`config.mk`:
```
export PLATFORM = ihp-sg13g2
export DESIGN_NAME = alu_rr_arbiter
export DESIGN_NICKNAME = d
export VERILOG_FILES = /design/src/rtl/alu_rr_arbiter.sv
export SDC_FILE = /design/constraint.sdc
export NUM_CORES = 1
export LEC_CHECK = 0
export ABC_AREA = 1
export BUFFER_PORTS_ARGS = -buffer_cell sg13g2_buf_4
export CAP_MARGIN = 10
export CORE_ASPECT_RATIO = 1.2
export CORE_MARGIN = 22
export CORE_UTILIZATION = 48
export CTS_CLUSTER_DIAMETER = 60
export DETAILED_ROUTE_END_ITERATION = 16
export GPL_TIMING_DRIVEN = 1
export MAX_ROUTING_LAYER = Metal4
export PLACE_DENSITY = 0.93
export REMOVE_ABC_BUFFERS = 1
export SLEW_MARGIN = 25
export SYNTH_ARGS = -nofsm -noshare
export SYNTH_HDL_FRONTEND = slang
export SYNTH_SLANG_ARGS = --single-unit
```
`constraint.sdc`:
```
create_clock -name clk -period 1.7 [get_ports clk]
set_clock_uncertainty 0.15 [all_clocks]
set_input_delay 0.085 -clock clk [delete_from_list [all_inputs] [get_ports clk]]
set_output_delay 0.085 -clock clk [all_outputs]
set_load 0.005 [all_outputs]
```
`src/rtl/alu_rr_arbiter.sv`:
```
// Round-robin front end that shares one combinational ALU among NUM_REQ requesters.
// One transaction in flight: grant, let the ALU settle a cycle, then hold the tagged result.
module alu_rr_arbiter #(
  parameter int NUM_REQ = 4,
  parameter int WIDTH   = 8,
  parameter int SEL_W   = 4,
  localparam int ID_W   = $clog2(NUM_REQ)
) (
  input  logic                     clk,
  input  logic                     rst_n,
  input  logic [NUM_REQ-1:0]       req_valid,
  output logic [NUM_REQ-1:0]       req_ready,
  input  logic [NUM_REQ*WIDTH-1:0] req_a,
  input  logic [NUM_REQ*WIDTH-1:0] req_b,
  input  logic [NUM_REQ*SEL_W-1:0] req_sel,
  output logic [WIDTH-1:0]         alu_a,
  output logic [WIDTH-1:0]         alu_b,
  output logic [SEL_W-1:0]         alu_sel,
  input  logic [WIDTH-1:0]         alu_out,
  input  logic                     alu_carry,
  output logic                     rsp_valid,
  input  logic                     rsp_ready,
  output logic [ID_W-1:0]          rsp_id,
  output logic [WIDTH-1:0]         rsp_data,
  output logic                     rsp_carry
);

  // state | meaning
  // IDLE  | scanning requesters from ptr; grant is combinational
  // EXEC  | operands registered, ALU output settling
  // RESP  | tagged result held on rsp_* until rsp_ready
  typedef enum logic [1:0] {
    IDLE = 2'd0,
    EXEC = 2'd1,
    RESP = 2'd2
  } state_t;

  state_t          state, state_nxt;
  logic [ID_W-1:0] ptr, ptr_nxt, id, win_idx;
  logic [ID_W:0]   scan_idx;
  logic            win_found, accept, capture, release_rsp;

  // First valid requester at or after ptr, wrapping modulo NUM_REQ.
  always_comb begin
    win_found = 1'b0;
    win_idx   = '0;
    scan_idx  = '0;
    for (int k = 0; k < NUM_REQ; k++) begin
      scan_idx = {1'b0, ptr} + (ID_W+1)'(k);
      if (scan_idx >= (ID_W+1)'(NUM_REQ))
        scan_idx = scan_idx - (ID_W+1)'(NUM_REQ);
      if (!win_found && req_valid[scan_idx[ID_W-1:0]]) begin
        win_found = 1'b1;
        win_idx   = scan_idx[ID_W-1:0];
      end
    end
  end

  assign ptr_nxt = (win_idx == ID_W'(NUM_REQ-1)) ? '0 : win_idx + ID_W'(1);

  always_comb begin
    state_nxt   = state;
    req_ready   = '0;
    accept      = 1'b0;
    capture     = 1'b0;
    release_rsp = 1'b0;
    case (state)
      IDLE: begin
        if (win_found) begin
          req_ready = NUM_REQ'(1) << win_idx;
          accept    = 1'b1;
          state_nxt = EXEC;
        end
      end
      EXEC: begin
        capture   = 1'b1;
        state_nxt = RESP;
      end
      RESP: begin
        if (rsp_ready) begin
          release_rsp = 1'b1;
          state_nxt   = IDLE;
        end
      end
      default: state_nxt = IDLE;
    endcase
  end

  always_ff @(posedge clk or negedge rst_n) begin
    if (!rst_n) state <= IDLE;
    else        state <= state_nxt;
  end

  always_ff @(posedge clk or negedge rst_n) begin
    if (!rst_n) begin
      ptr       <= '0;
      id        <= '0;
      alu_a     <= '0;
      alu_b     <= '0;
      alu_sel   <= '0;
      rsp_valid <= 1'b0;
      rsp_id    <= '0;
      rsp_data  <= '0;
      rsp_carry <= 1'b0;
    end else begin
      if (accept) begin
        ptr     <= ptr_nxt;
        id      <= win_idx;
        alu_a   <= req_a[int'(win_idx)*WIDTH +: WIDTH];
        alu_b   <= req_b[int'(win_idx)*WIDTH +: WIDTH];
        alu_sel <= req_sel[int'(win_idx)*SEL_W +: SEL_W];
      end
      if (capture) begin
        rsp_data  <= alu_out;
        rsp_carry <= alu_carry;
        rsp_id    <= id;
        rsp_valid <= 1'b1;
      end
      if (release_rsp) rsp_valid <= 1'b0;
    end
  end

endmodule

```
== Yosys cells after proc, flatten, opt, wreduce, memory -nomap -nowiden ==
Cells that the tools add are included.
Operators by class
  mux-type cells: 33
  shift operators: 4
  magnitude comparators: 8
  add/sub/neg operators: 8
  reductions and logical operators: 9
  eq/ne operators: 5
Operators with widths (number)
  32-bit by 6-bit indexed part select with 8-bit output: 2
  2-bit 2-to-1 mux: 11
  16-bit by 5-bit indexed part select with 4-bit output: 1
  1-bit 2-to-1 mux: 15
  2-bit by 3-bit < comparator with 1-bit output (second input constant): 4
  3-bit greater-or-equal comparator (second input constant): 3
  1-bit binary-select mux with 2-bit select: 4
  4-bit 2-to-1 mux: 2
  2-bit by 1-bit subtractor with 2-bit output (second input constant): 4
  2-bit by 2-bit adder with 3-bit output (second input constant): 2
  2-bit case mux with 3 select lines: 1
  2-bit == test (second input constant): 2
  2-bit inequality test (second input constant): 2
  1-bit by 2-bit left shift with 4-bit output (first input constant): 1
  2-bit by 1-bit adder with 3-bit output (second input constant): 1
  2-bit by 3-bit greater-or-equal comparator with 1-bit output (second input constant): 1
  1-bit logical AND: 3
  1-bit logical NOT: 3
  2-bit by 1-bit adder with 2-bit output (second input constant): 1
  2-bit by 1-bit == test with 1-bit output (second input constant): 1
  2-bit logical NOT: 1
  2-bit AND reduction: 1
  2-bit nonzero test: 1
Word-level totals
  logic and storage cells: 77
  output and inout bits: 36
  register bits: 38
  input bits: 96

== Longest topological paths before layout ==
Gate-level depths: netlist of run 1.
  depth in word-level cells: 17
  mapped depth: 14
  mapped depth without buffers: 13

== Worst setup path before layout of run 1 ==
OpenSTA, ideal clock, no wires.
  kind: reg2reg
  start point: reg ptr[0]
  end point: reg alu_b[3]
  clock period less this slack: 1.452 ns
  data required time: 1.430 ns
  library setup time: 0.120 ns
  cell stages (with the launch flop): 12
  data arrival time: 1.183 ns
  path buffers: 3
  path slack: 0.248 ns
  cell sequence: dfrbpq_1 > buf_8 > xnor2_1 > nor2_1 > o21ai_1 > nand3_1 > buf_2 > nor2_2 > buf_2 > a21oi_1 > nor2b_1 > nor2_1
On the way
  cells in the longest elaborated chain, start to end: 16
  elaborated cells on any way between the ends: 40
  classes of those cells: add/sub: 7; order compare: 4; shift: 1; mux: 22; reduce/logical: 6
Ends and longest elaborated chain
  start, declared: line 39  | logic [ID_W-1:0] ptr, ptr_nxt, id, win_idx;
  start signal, assigned: line 107  | ptr <= ptr_nxt;
  branches (longest 16 deep; another with 2-bit by 1-bit adder with 3-bit output)
  end signal, assigned: line 110  | alu_b <= req_b[int'(win_idx)*WIDTH +: WIDTH];
  end, declared: line 17  | output logic [WIDTH-1:0] alu_b,
Several ways; the timed one is not identified. The select of a mux whose other input is x is not followed.
A chain may end at the register's enable or synchronous reset.

== Worst setup path after layout of run 1 ==
  start point: reg ptr[1]
  end point: reg alu_b[7]
The elaborated chain is that of the path after synthesis.

==> impl_summary.log, run 1 <==
INFO  metric worst_ep_required_time = 1.65 ns
INFO  metric worstMarginPinSlew = 0.265 ns
INFO  metric first_iter_violations = 402
INFO  metric finalCriticalPeriod = 1.92 ns
INFO  metric tap_cells = 0
INFO  metric cp_num_cells = 12
INFO  metric dp.cells = 471
INFO  metric whs_path_depth = 5
INFO  metric rr_endpoint = alu_b[7]
INFO  metric die_area = 19200 um^2
INFO  metric tritoncts_clock_tree = built
INFO  metric gp_routability_congestion = 0.746
INFO  metric core_region = 8770 um^2
INFO  metric worst_r2r_path_depth = 12
INFO  metric most-common-layout-cells = buf_4 (142), nand2_1 (58), nand3_1 (56), dlygate4sd3_1 (49), dfrbpq_1 (37)
INFO  metric worstSetupStartpointType = register
INFO  metric buffer_and_inverter_count_on_the_worst_path = 3
INFO  metric post_drt_via_cell_ratio = 6.49
INFO  metric placement_row_count = 27
INFO  metric r2r_start = ptr[1]
INFO  metric drtAntennaViolNets = 0
INFO  metric hold_viol_final = 0
INFO  metric synth_area_per_cell = 13.5 um^2
INFO  metric cts_buffers = 9
INFO  metric grt_pass1_vias = 3239
INFO  metric insertion_delay = 0.22 ns
INFO  metric drv_slew = 0
INFO  metric maxCapViolCount = 0
INFO  metric fin_nets = 646
INFO  metric io-pin-count = 132
INFO  metric netlist_instances = 319
INFO  metric post-synth-top-area-fraction = 0.434
INFO  metric post-route-worst-setup-slack = -0.220 ns
INFO  metric n_fill_cell = 210
INFO  metric critical_setup_path_class = register to register
INFO  metric worst_path_top_cell_family_by_delay = simple AND/OR/NAND/NOR gates
INFO  metric clock_slew_at_the_register_clock_pins_of_the_worst_setup_and_hold_paths = 0.05 ns
INFO  metric yosys_register_bits = 38
INFO  metric synth_area = 4290 um^2
INFO  metric clock_tree.htree_level_count = 3
INFO  metric grt.overflow.total = 0
INFO  metric rsz0062_at_grt = true
INFO  metric mostFrequentLayoutCell = buf_4
INFO  metric ys_flop_type = dfrbpq_1
INFO  metric floorplan.initialDensity = 0.489
INFO  metric cts_sinks = 38
INFO  metric relSlewSlack = 0.894
INFO  metric worstHoldEndpoint = alu_a[5]
INFO  metric layout.core_utilization = 0.887
INFO  metric area_growth_syn_to_layout = 81.2%
INFO  metric post_drt_wl_per_cell = 35.0 um
INFO  metric cts_buffer_depth = 2
INFO  metric synth.top_cells.by_area = dfrbpq_1 (43%), nand3_1 (12%), nand2_1 (11%), nor2_1 (7.6%), a21oi_1 (6.8%)
INFO  metric hp-start = req_a[5]
INFO  metric synth.lib_cells_used.distinct = 22
INFO  metric seq_area_frac_synth = 0.434
INFO  metric detailed_route_drc_error_count = 0
INFO  metric multi_input_area = 2310 um^2
INFO  metric cp.arrival = 1.87 ns
INFO  metric die_width = 130 um
INFO  metric cts-root-buf = buf_4
INFO  metric max_clock_freq = 0.521 GHz
INFO  metric chipHeight = 148 um
INFO  metric finalCritPeriodShare = 1.13
INFO  metric number_of_max_fanout_violations_in_the_final_report = 0
INFO  metric drive_gt1_frac = 0.365
INFO  metric insertedDiodeCount = 0
INFO  metric setup-violations-final = 24
INFO  metric crit_slowest_cell = dfrbpq_1
INFO  metric global_route.usage.total = 0.158
INFO  metric finalNonFillerCells = 550
INFO  metric reg2reg_setup_slack = -0.22 ns
INFO  metric port_buffers = 131
INFO  metric hold_path.class = primary input to register
INFO  metric drt_wl_total = 19200 um
INFO  metric register_area = 1860 um^2
INFO  metric cpPeakStageDelay = 0.27 ns
INFO  metric synth_warnings = 1
INFO  metric worst_setup_path_end_kind = register
INFO  metric post-synth-top-area-cell = dfrbpq_1
INFO  metric path_cells = xnor2_1, nor2_2, o21ai_1, buf_1, nand3_1, buf_4, nor2_2, buf_2, nand2_1, nand3_1, nor2b_1, nor2b_1
INFO  metric failed_checks = negative setup slack
INFO  metric path_max_fanout = 5
INFO  metric run_status = finished with violations
INFO  metric dp_hpwl = 11300 um
INFO  metric firstDrtPassIters = 5
INFO  metric grt_max_degree = 9
INFO  metric grt_antenna_before_repair = 0
INFO  metric detailroute.via_count = 3570
INFO  metric grt_first_pass_wirelength = 23900 um
-- state kept, by name, indices dropped and copies added (netlist names) --
name,count
alu_b,8
id,2
rsp_id,2
alu_a,8
ptr,2
alu_sel,4
rsp_carry,1
rsp_data,8
state,2
rsp_valid,1
-- metal layers --
| layer | global-route usage | routed length [um] | vias to the layer above |
|---|---|---|---|
| Metal1 | - | - | 1540 |
| Metal2 | 0.311 | 9440 | 1683 |
| Metal3 | 0.150 | 7190 | 347 |
| Metal4 | 0.0153 | 2590 | 0 |
| Metal5 | - | 0 | - |
-- worst max-delay path by stage --
stage	end	startpoint
6_report	alu_b[7]	ptr[1]
4_1_cts	req_ready[3]	ptr[0]
3_5_place_dp	alu_a[1]	ptr[0]
5_1_grt	req_ready[0]	ptr[1]
3_3_place_gp	alu_sel[3]	ptr[0]
2_1_floorplan	alu_a[1]	ptr[0]
-- worst min-delay path: stages --
cell	delay (ns)
buf_4	0.06
nand3_1	0.04
nand2_1	0.06
nor2b_1	0.06
a21oi_1	0.06
-- per-stage QoR --
stage	instance area [um^2]	worst slack [ns]	hold WS [ns]	setup TNS, ns
after floorplan	4140	-0.272	0.0164	-4.23
after global placement	6330	0.0134	0.0940	0
after detailed placement	6330	-0.0282	0.105	-0.131
after CTS	7350	-0.0551	0.000842	-0.0551
after global routing	7770	-0.297	0.0360	-5.84
final	7770	-0.220	0.0242	-3.92
-- cell families (layout without fill, tap and decap cells) --
kind of cell           Yosys count  count (layout)  share of synthesized area
multiplexers                    11              11                     0.0465
AND/OR/NAND/NOR                203             203                      0.385
AO/OA/AOI/OAI                   36              36                     0.0770
buffers and inverters           29             260                     0.0507
XOR/XNOR                         2               2                    0.00677
flip-flops                      38              38                      0.434
-- final cells by class --
type | count | share of cell area
timing repair buffer | 237 | 0.434
multi-input combinational | 252 | 0.297
sequential | 38 | 0.240
clock buffer | 9 | 0.0168
inverter | 12 | 0.0110
clock inverter | 2 | 0.00140
-- what timing repair did --
action	CTS	global route
setup buffers	5	15
hold endpoints to repair	32	0
hold buffers	49	0
gates resized for setup	13	64
endpoints found under the setup margin	20	24
pin swaps	1	16
-- cells in the mapped netlist, types with 2 or more instances --
master and instances:
mux2_1 11, buf_2 6, nand3_1 56, buf_1 10, dfrbpq_1 38, a21oi_1 32
inv_1 11, nor3_1 2, nand2b_1 5, nor2_2 2, o21ai_1 3, nor2_1 45
nor2b_1 25, nand2_1 65
Power of run 1 is not shown: default switching activity piles up to over one toggle a cycle in this logic, so the estimate is an artifact.
==> run 2: changes to the inputs <==
Settings changed: GPL_TIMING_DRIVEN 1 to 0.
==> impl_summary.log, run 2 (same netlist as run 1, synthesis figures left out) <==
INFO  metric run_status = finished with violations
INFO  metric failed_checks = negative setup slack
INFO  metric first_iter_violations = 582 (+45%)
INFO  metric global_route.usage.total = 0.173 (+0.0153)
INFO  metric layout.core_utilization = 0.944 (+0.0577)
INFO  metric tap_cells = 0 (unchanged)
INFO  metric mostFrequentLayoutCell = buf_4
INFO  metric max_clock_freq = 0.502 GHz (-3.7%)
INFO  metric drv_slew = 0 (unchanged)
INFO  metric gp_routability_congestion = 0.755 (+1.2%)
INFO  metric floorplan.initialDensity = 0.489 (unchanged)
INFO  metric drive_gt1_frac = 0.406 (+0.0409)
INFO  metric detailroute.via_count = 3842 (+7.6%)
INFO  metric die_width = 130 um (unchanged)
INFO  metric finalNonFillerCells = 566 (+2.9%)
INFO  metric cts-root-buf = buf_4
INFO  metric finalCritPeriodShare = 1.17 (+0.0431)
INFO  metric critical_setup_path_class = register to register
INFO  metric worstMarginPinSlew = 0.294 ns (+0.0289 ns)
INFO  metric clock_tree.htree_level_count = 3 (unchanged)
INFO  metric chipHeight = 148 um (unchanged)
INFO  metric setup_total_negative_slack = -5.69 ns (-1.77 ns)
INFO  metric cp.arrival = 1.95 ns (+0.08 ns)
INFO  metric relSlewSlack = 0.883 (-0.0115)
INFO  metric placement_row_count = 27 (unchanged)
INFO  metric worst_setup_path_end_kind = register
INFO  metric rr_endpoint = alu_a[6]
INFO  metric grt_first_pass_wirelength = 26000 um (+8.6%)
INFO  metric n_fill_cell = 139 (-34%)
INFO  metric cp-endpoint = alu_a[6]
INFO  metric registers_with_the_most_flip_flops = alu_a (8), alu_b (8), rsp_data (8)
INFO  metric grt_max_degree = 9 (unchanged)
INFO  metric number_of_max_fanout_violations_in_the_final_report = 0 (unchanged)
INFO  metric grt_antenna_before_repair = 0 (unchanged)
INFO  metric worstSetupStartpointType = register
INFO  metric post_drt_wl_per_cell = 38.3 um (+9.6%)
INFO  metric maxCapViolCount = 0 (unchanged)
INFO  metric worstSetupStartpoint = ptr[0]
INFO  metric tritoncts_clock_tree = built
INFO  metric reg2reg_setup_slack = -0.29 ns (-0.07 ns)
INFO  metric post_drt_via_cell_ratio = 6.79 (+4.6%)
INFO  metric place_worst_setup_slack = -0.752 ns (-0.724 ns)
INFO  metric most-common-layout-cells = buf_4 (142), dlygate4sd3_1 (61), nand3_1 (56), nand2_1 (47), dfrbpq_1 (37)
INFO  metric register_area = 1860 um^2 (unchanged)
INFO  metric r2r_start = ptr[0]
INFO  metric hold_path.class = primary input to register
INFO  metric multi_input_area = 2420 um^2 (+4.9%)
INFO  metric core_region = 8770 um^2 (unchanged)
INFO  metric path_max_fanout = 8 (+3)
INFO  metric path_cells = inv_2, buf_8, nand2_1, a21oi_1, inv_1, o21ai_1, buf_1, nand3_1, buf_4, buf_16, nor2_2, buf_8, nand2_1, nand3_1, nor2b_1, nor2_1
INFO  metric worst_ep_required_time = 1.66 ns (about the same)
INFO  metric grt.overflow.total = 0 (unchanged)
INFO  metric clock_slew_at_the_register_clock_pins_of_the_worst_setup_and_hold_paths = 0.05 ns (about the same)
INFO  metric cts_buffers = 9 (unchanged)
INFO  metric drtAntennaViolNets = 0 (unchanged)
INFO  metric post-route-worst-setup-slack = -0.293 ns (-0.0732 ns)
INFO  metric die_area = 19200 um^2 (unchanged)
INFO  metric dp.cells = 473 (+0.42%)
INFO  metric drt_wl_total = 21700 um (+13%)
INFO  metric cts_sinks = 38 (unchanged)
INFO  metric worst_r2r_path_depth = 16 (+4)
INFO  metric rsz0062_at_grt = true
INFO  metric insertedDiodeCount = 0 (unchanged)
INFO  metric grt_pass1_vias = 3383 (+4.4%)
INFO  metric dp_hpwl = 11500 um (+2.3%)
INFO  metric cpPeakStageDelay = 0.21 ns (-0.06 ns)
INFO  metric port_buffers = 131 (unchanged)
INFO  metric setup-violations-final = 26 (+8.3%)
INFO  metric area_growth_syn_to_layout = 93.0%
INFO  metric fin_nets = 662 (+2.5%)
INFO  metric cts_buffer_depth = 2 (unchanged)
INFO  metric crit_slowest_cell = dfrbpq_2
INFO  metric firstDrtPassIters = 4 (-1)
INFO  metric finalCriticalPeriod = 1.99 ns (+0.0732 ns)
INFO  metric insertion_delay = 0.23 ns (about the same)
INFO  metric io-pin-count = 132 (unchanged)
INFO  metric hold_viol_final = 0 (unchanged)
INFO  metric detailed_route_drc_error_count = 0 (unchanged)
run 2: layout make-up:
cell class                 instances  area share
timing repair buffer             253       0.455
multi-input combinational        252       0.292
sequential                        38       0.225
clock buffer                       9      0.0158
inverter                          12      0.0103
clock inverter                     2     0.00131
run 2: per-stage QoR:
step | instance area [um^2] | hold slack (ns)
after floorplan | 4140 | 0.0164
after global placement | 6040 | 0.103
after detailed placement | 6330 | 0.110
after CTS | 7840 | 0.000660
after global routing | 8280 | 0.00409
final | 8280 | 0.0172
run 2: critical path, delay by kind of cell, from the launching register on:
| family | cells | cell delay (ns) |
|---|---|---|
| flip-flops | 1 | 0.21 |
| AO/OA/AOI/OAI | 2 | 0.25 |
| AND/OR/NAND/NOR | 7 | 0.55 |
| buffers and inverters | 7 | 0.71 |
run 2: worst min-delay path by stage:
stage                          from  endpoint  slack, ns  cells past startpoint
after floorplan           rsp_ready  state[1]       0.02                      1
after CTS                 req_b[21]  alu_b[5]     0.0007                      5
final                     req_a[10]  alu_a[2]       0.02                      5
after global routing      req_b[12]  alu_b[4]      0.004                      4
after global placement    rsp_ready  state[1]       0.10                      2
after detailed placement  rsp_ready  state[1]       0.11                      2
run 2: repair_timing:
item,in CTS,in global routing
setup endpoints to repair,29,27
setup buffers,20,8
hold endpoints to repair,30,3
gates cloned,0,0
pin swaps,10,20
resized for setup,62,62
hold buffers,58,3
run 2: routing by layer:
metal   routed length (um)  global-route usage
Metal4                3510              0.0244
Metal5                   0                   -
Metal2               10300               0.338
Metal3                7840               0.162
Power of run 2 is left out for the same reason.
==> run 3: changes to the inputs <==
Settings changed: ABC_AREA 1 to not set, CAP_MARGIN 10 to 20, TNS_END_PERCENT set to 1.
==> impl_summary.log, run 3 <==
INFO  metric finalCriticalPeriod = 1.63 ns (-0.362 ns)
INFO  metric tap_cells = 0 (unchanged)
INFO  metric post-synth-top-area-cell = dfrbpq_1
INFO  metric synth.lib_cells_used.distinct = 24 (+9.1%)
INFO  metric firstDrtPassIters = 4 (unchanged)
INFO  metric global_route.usage.total = 0.173 (about the same)
INFO  metric post_drt_wl_per_cell = 34.1 um (-11%)
INFO  metric max_clock_freq = 0.613 GHz (+22%)
INFO  metric total_leakage_power = 0.150 uW
INFO  metric ys_flop_type = dfrbpq_1
INFO  metric register_area = 1860 um^2 (unchanged)
INFO  metric grt.overflow.total = 0 (unchanged)
INFO  metric die_area = 19000 um^2 (-1.3%)
INFO  metric crit_slowest_cell = dfrbpq_1
INFO  metric mostFrequentLayoutCell = buf_4
INFO  metric die_width = 129 um (-0.63%)
INFO  metric cts.repair_timing.setup_buffer_count = 0 (-100%)
INFO  metric cts_buffers = 9 (unchanged)
INFO  metric insertion_delay = 0.24 ns (about the same)
INFO  metric run_status = finished, final reports clean
INFO  metric critical_setup_path_class = register to register
INFO  metric placement_row_count = 26 (-3.7%)
INFO  metric hold_path.class = primary input to register
INFO  metric grt_max_degree = 9 (unchanged)
INFO  metric worstMarginPinSlew = 0.502 ns (+0.208 ns)
INFO  metric grt_first_pass_wirelength = 25200 um (-3.0%)
INFO  metric clock_slew_at_the_register_clock_pins_of_the_worst_setup_and_hold_paths = 0.05 ns (about the same)
INFO  metric path_max_fanout = 8 (unchanged)
INFO  metric n_fill_cell = 202 (+45%)
INFO  metric layout.core_utilization = 0.909 (-0.0356)
INFO  metric hold_viol_final = 0 (unchanged)
INFO  metric worst_setup_path_end_kind = register
INFO  metric most-common-layout-cells = buf_4 (142), dlygate4sd3_1 (78), inv_1 (50), dfrbpq_1 (37), buf_1 (27)
INFO  metric insertedDiodeCount = 0 (unchanged)
INFO  metric worstSetupStartpointType = register
INFO  metric multi_input_area = 1840 um^2 (-24%)
INFO  metric detailroute.via_count = 3223 (-16%)
INFO  metric drive_gt1_frac = 0.310 (-0.0967)
INFO  metric io-pin-count = 132 (unchanged)
INFO  metric seq_area_frac_synth = 0.442 (+0.00850)
INFO  metric finalCritPeriodShare = 0.959 (-0.213)
INFO  metric hp-start = req_a[26]
INFO  metric synthMostInstantiatedCell = inv_1
INFO  metric number_of_max_fanout_violations_in_the_final_report = 0 (unchanged)
INFO  metric cts_buffer_depth = 2 (unchanged)
INFO  metric chipHeight = 147 um (-0.67%)
INFO  metric drtAntennaViolNets = 0 (unchanged)
INFO  metric post_drt_via_cell_ratio = 6.36 (-6.3%)
INFO  metric drt_wl_total = 17300 um (-20%)
INFO  metric area_growth_syn_to_layout = 80.3%
INFO  metric yosys_register_bits = 38 (unchanged)
INFO  metric cp.arrival = 1.59 ns (-0.36 ns)
INFO  metric post-route-worst-setup-slack = 0.0693 ns (+0.362 ns)
INFO  metric clock_tree.htree_level_count = 3 (unchanged)
INFO  metric tritoncts_clock_tree = built
INFO  metric synth.top_cells.by_area = dfrbpq_1 (44%), a221oi_1 (7.6%), and3_1 (6.3%), inv_1 (6.2%), a21oi_1 (5.8%)
INFO  metric post-synth-top-area-fraction = 0.442 (+0.00850)
INFO  metric synth_warnings = 1 (unchanged)
INFO  metric r2r_start = ptr[1]
INFO  metric cts-root-buf = buf_4
INFO  metric ys_top_cells_by_count = inv_1 (48), dfrbpq_1 (38), a21oi_1 (27), o21ai_1 (25), a221oi_1 (22)
INFO  metric drv_slew = 0 (unchanged)
INFO  metric fin_nets = 603 (-8.9%)
INFO  metric synth_area = 4210 um^2 (-1.9%)
INFO  metric worstSetupStartpoint = ptr[1]
INFO  metric first_iter_violations = 422 (-27%)
INFO  metric dp_hpwl = 11100 um (-3.8%)
INFO  metric irDropWorstVdd = 5550 uV
INFO  metric grt_pass1_vias = 3228 (-4.6%)
INFO  metric worst_ep_required_time = 1.66 ns (about the same)
INFO  metric detailed_route_drc_error_count = 0 (unchanged)
INFO  metric registers_with_the_most_flip_flops = alu_a (8), alu_b (8), rsp_data (8)
INFO  metric cpPeakStageDelay = 0.23 ns (+0.02 ns)
INFO  metric cts_sinks = 38 (unchanged)
INFO  metric port_buffers = 131 (unchanged)
INFO  metric synth_area_per_cell = 15.5 um^2 (+15%)
INFO  metric cellPowerDensity = 615 nW/um^2
INFO  metric maxCapViolCount = 0 (unchanged)
INFO  metric gp_routability_congestion = 0.718 (-4.9%)
INFO  metric setup-violations-final = 0 (-100%)
INFO  metric rsz0062_at_grt = false
INFO  metric core_region = 8350 um^2 (-4.8%)
INFO  metric netlist_instances = 272 (-15%)
INFO  metric grt_antenna_before_repair = 0 (unchanged)
INFO  metric place_worst_setup_slack = -0.0474 ns (+0.705 ns)
INFO  metric relSlewSlack = 0.800 (-0.0828)
INFO  metric path_cells = buf_4, inv_1, a221oi_1, nor2_2, buf_2, buf_2, a221oi_1, a22oi_1
INFO  metric floorplan.initialDensity = 0.504 (+0.0148)
run 3: cell types whose count changed in the layout (fill, tap and decap cells not counted), moves of 21 or more:
cell and delta:
a22oi_1 +21, nand2_1 -41, a221oi_1 +22, and3_1 +21
nor2_1 -30, nand3_1 -56, inv_1 +39, o21ai_1 +22
run 3: final timing paths:
check                      cells past startpoint  slack [ns]          end
max                                            8        0.07     alu_a[7]
min                                            5        0.02     alu_a[2]
max reg2reg                                    8        0.07     alu_a[7]
min reg2reg                                    2        0.16     alu_b[5]
max in group asynchronous                      4        0.89    rsp_id[1]
min in group asynchronous                      3        0.19  rsp_data[2]
run 3: power breakdown:
| part | internal, uW | switching, uW |
|---|---|---|
| clock | 198 | 232 |
| combinational | 1140 | 1050 |
| sequential | 1840 | 209 |
| total | 3180 | 1490 |
run 3: final cells by class:
class                      count  area share
clock buffer                   9      0.0172
clock inverter                 2     0.00143
inverter                      48      0.0344
multi-input combinational    163       0.242
sequential                    38       0.246
timing repair buffer         247       0.459
run 3: through the flow:
stage	total power [uW]	setup TNS, ns	hold slack (ns)	std cells	cell area (um^2)
6_report	4670	0	0.0161	507	7590
5_1_grt	4880	0	0.0140	507	7590
4_1_cts	4460	0	0.000160	507	7550
3_5_place_dp	3900	-0.154	0.136	418	6130
3_3_place_gp	3740	-20.39	0.122	380	5860
2_1_floorplan	2880	-6.31	0.0320	249	3950
run 3: cells by family (layout without fill, tap and decap cells):
family	after synthesis	in the layout	synth area share
AOI/OAI and AO/OA	96	96	0.245
buffers and inverters	71	306	0.123
and+or+nand+nor	55	55	0.138
DFF	38	38	0.442
muxes	12	12	0.0517
run 3: layer usage:
metal / share of wire / vias to the layer above / GRT usage / routed length (um)
Metal1: - / 1465 / - / -
Metal2: 0.51 / 1514 / 0.329 / 8740
Metal3: 0.39 / 244 / 0.168 / 6780
Metal4: 0.10 / 0 / 0.0239 / 1780
Metal5: 0 / - / - / 0
run 3: timing repair:
action | 4_1_cts | 5_1_grt
cloned | 0 | 0
hold buffers | 78 | 0
gates resized for setup | 4 | 12
hold endpoints to repair | 31 | 0
setup endpoints to repair | 8 | 17
run 3: worst max-delay path, delay by kind of cell, from the launching register on:
family                 cells  cell delay, ns
and+or+nand+nor            1            0.11
AOI/OAI and AO/OA          3            0.51
buffers and inverters      4            0.52
DFF                        1            0.23
Note: power is estimated with default switching activity, not from simulation.
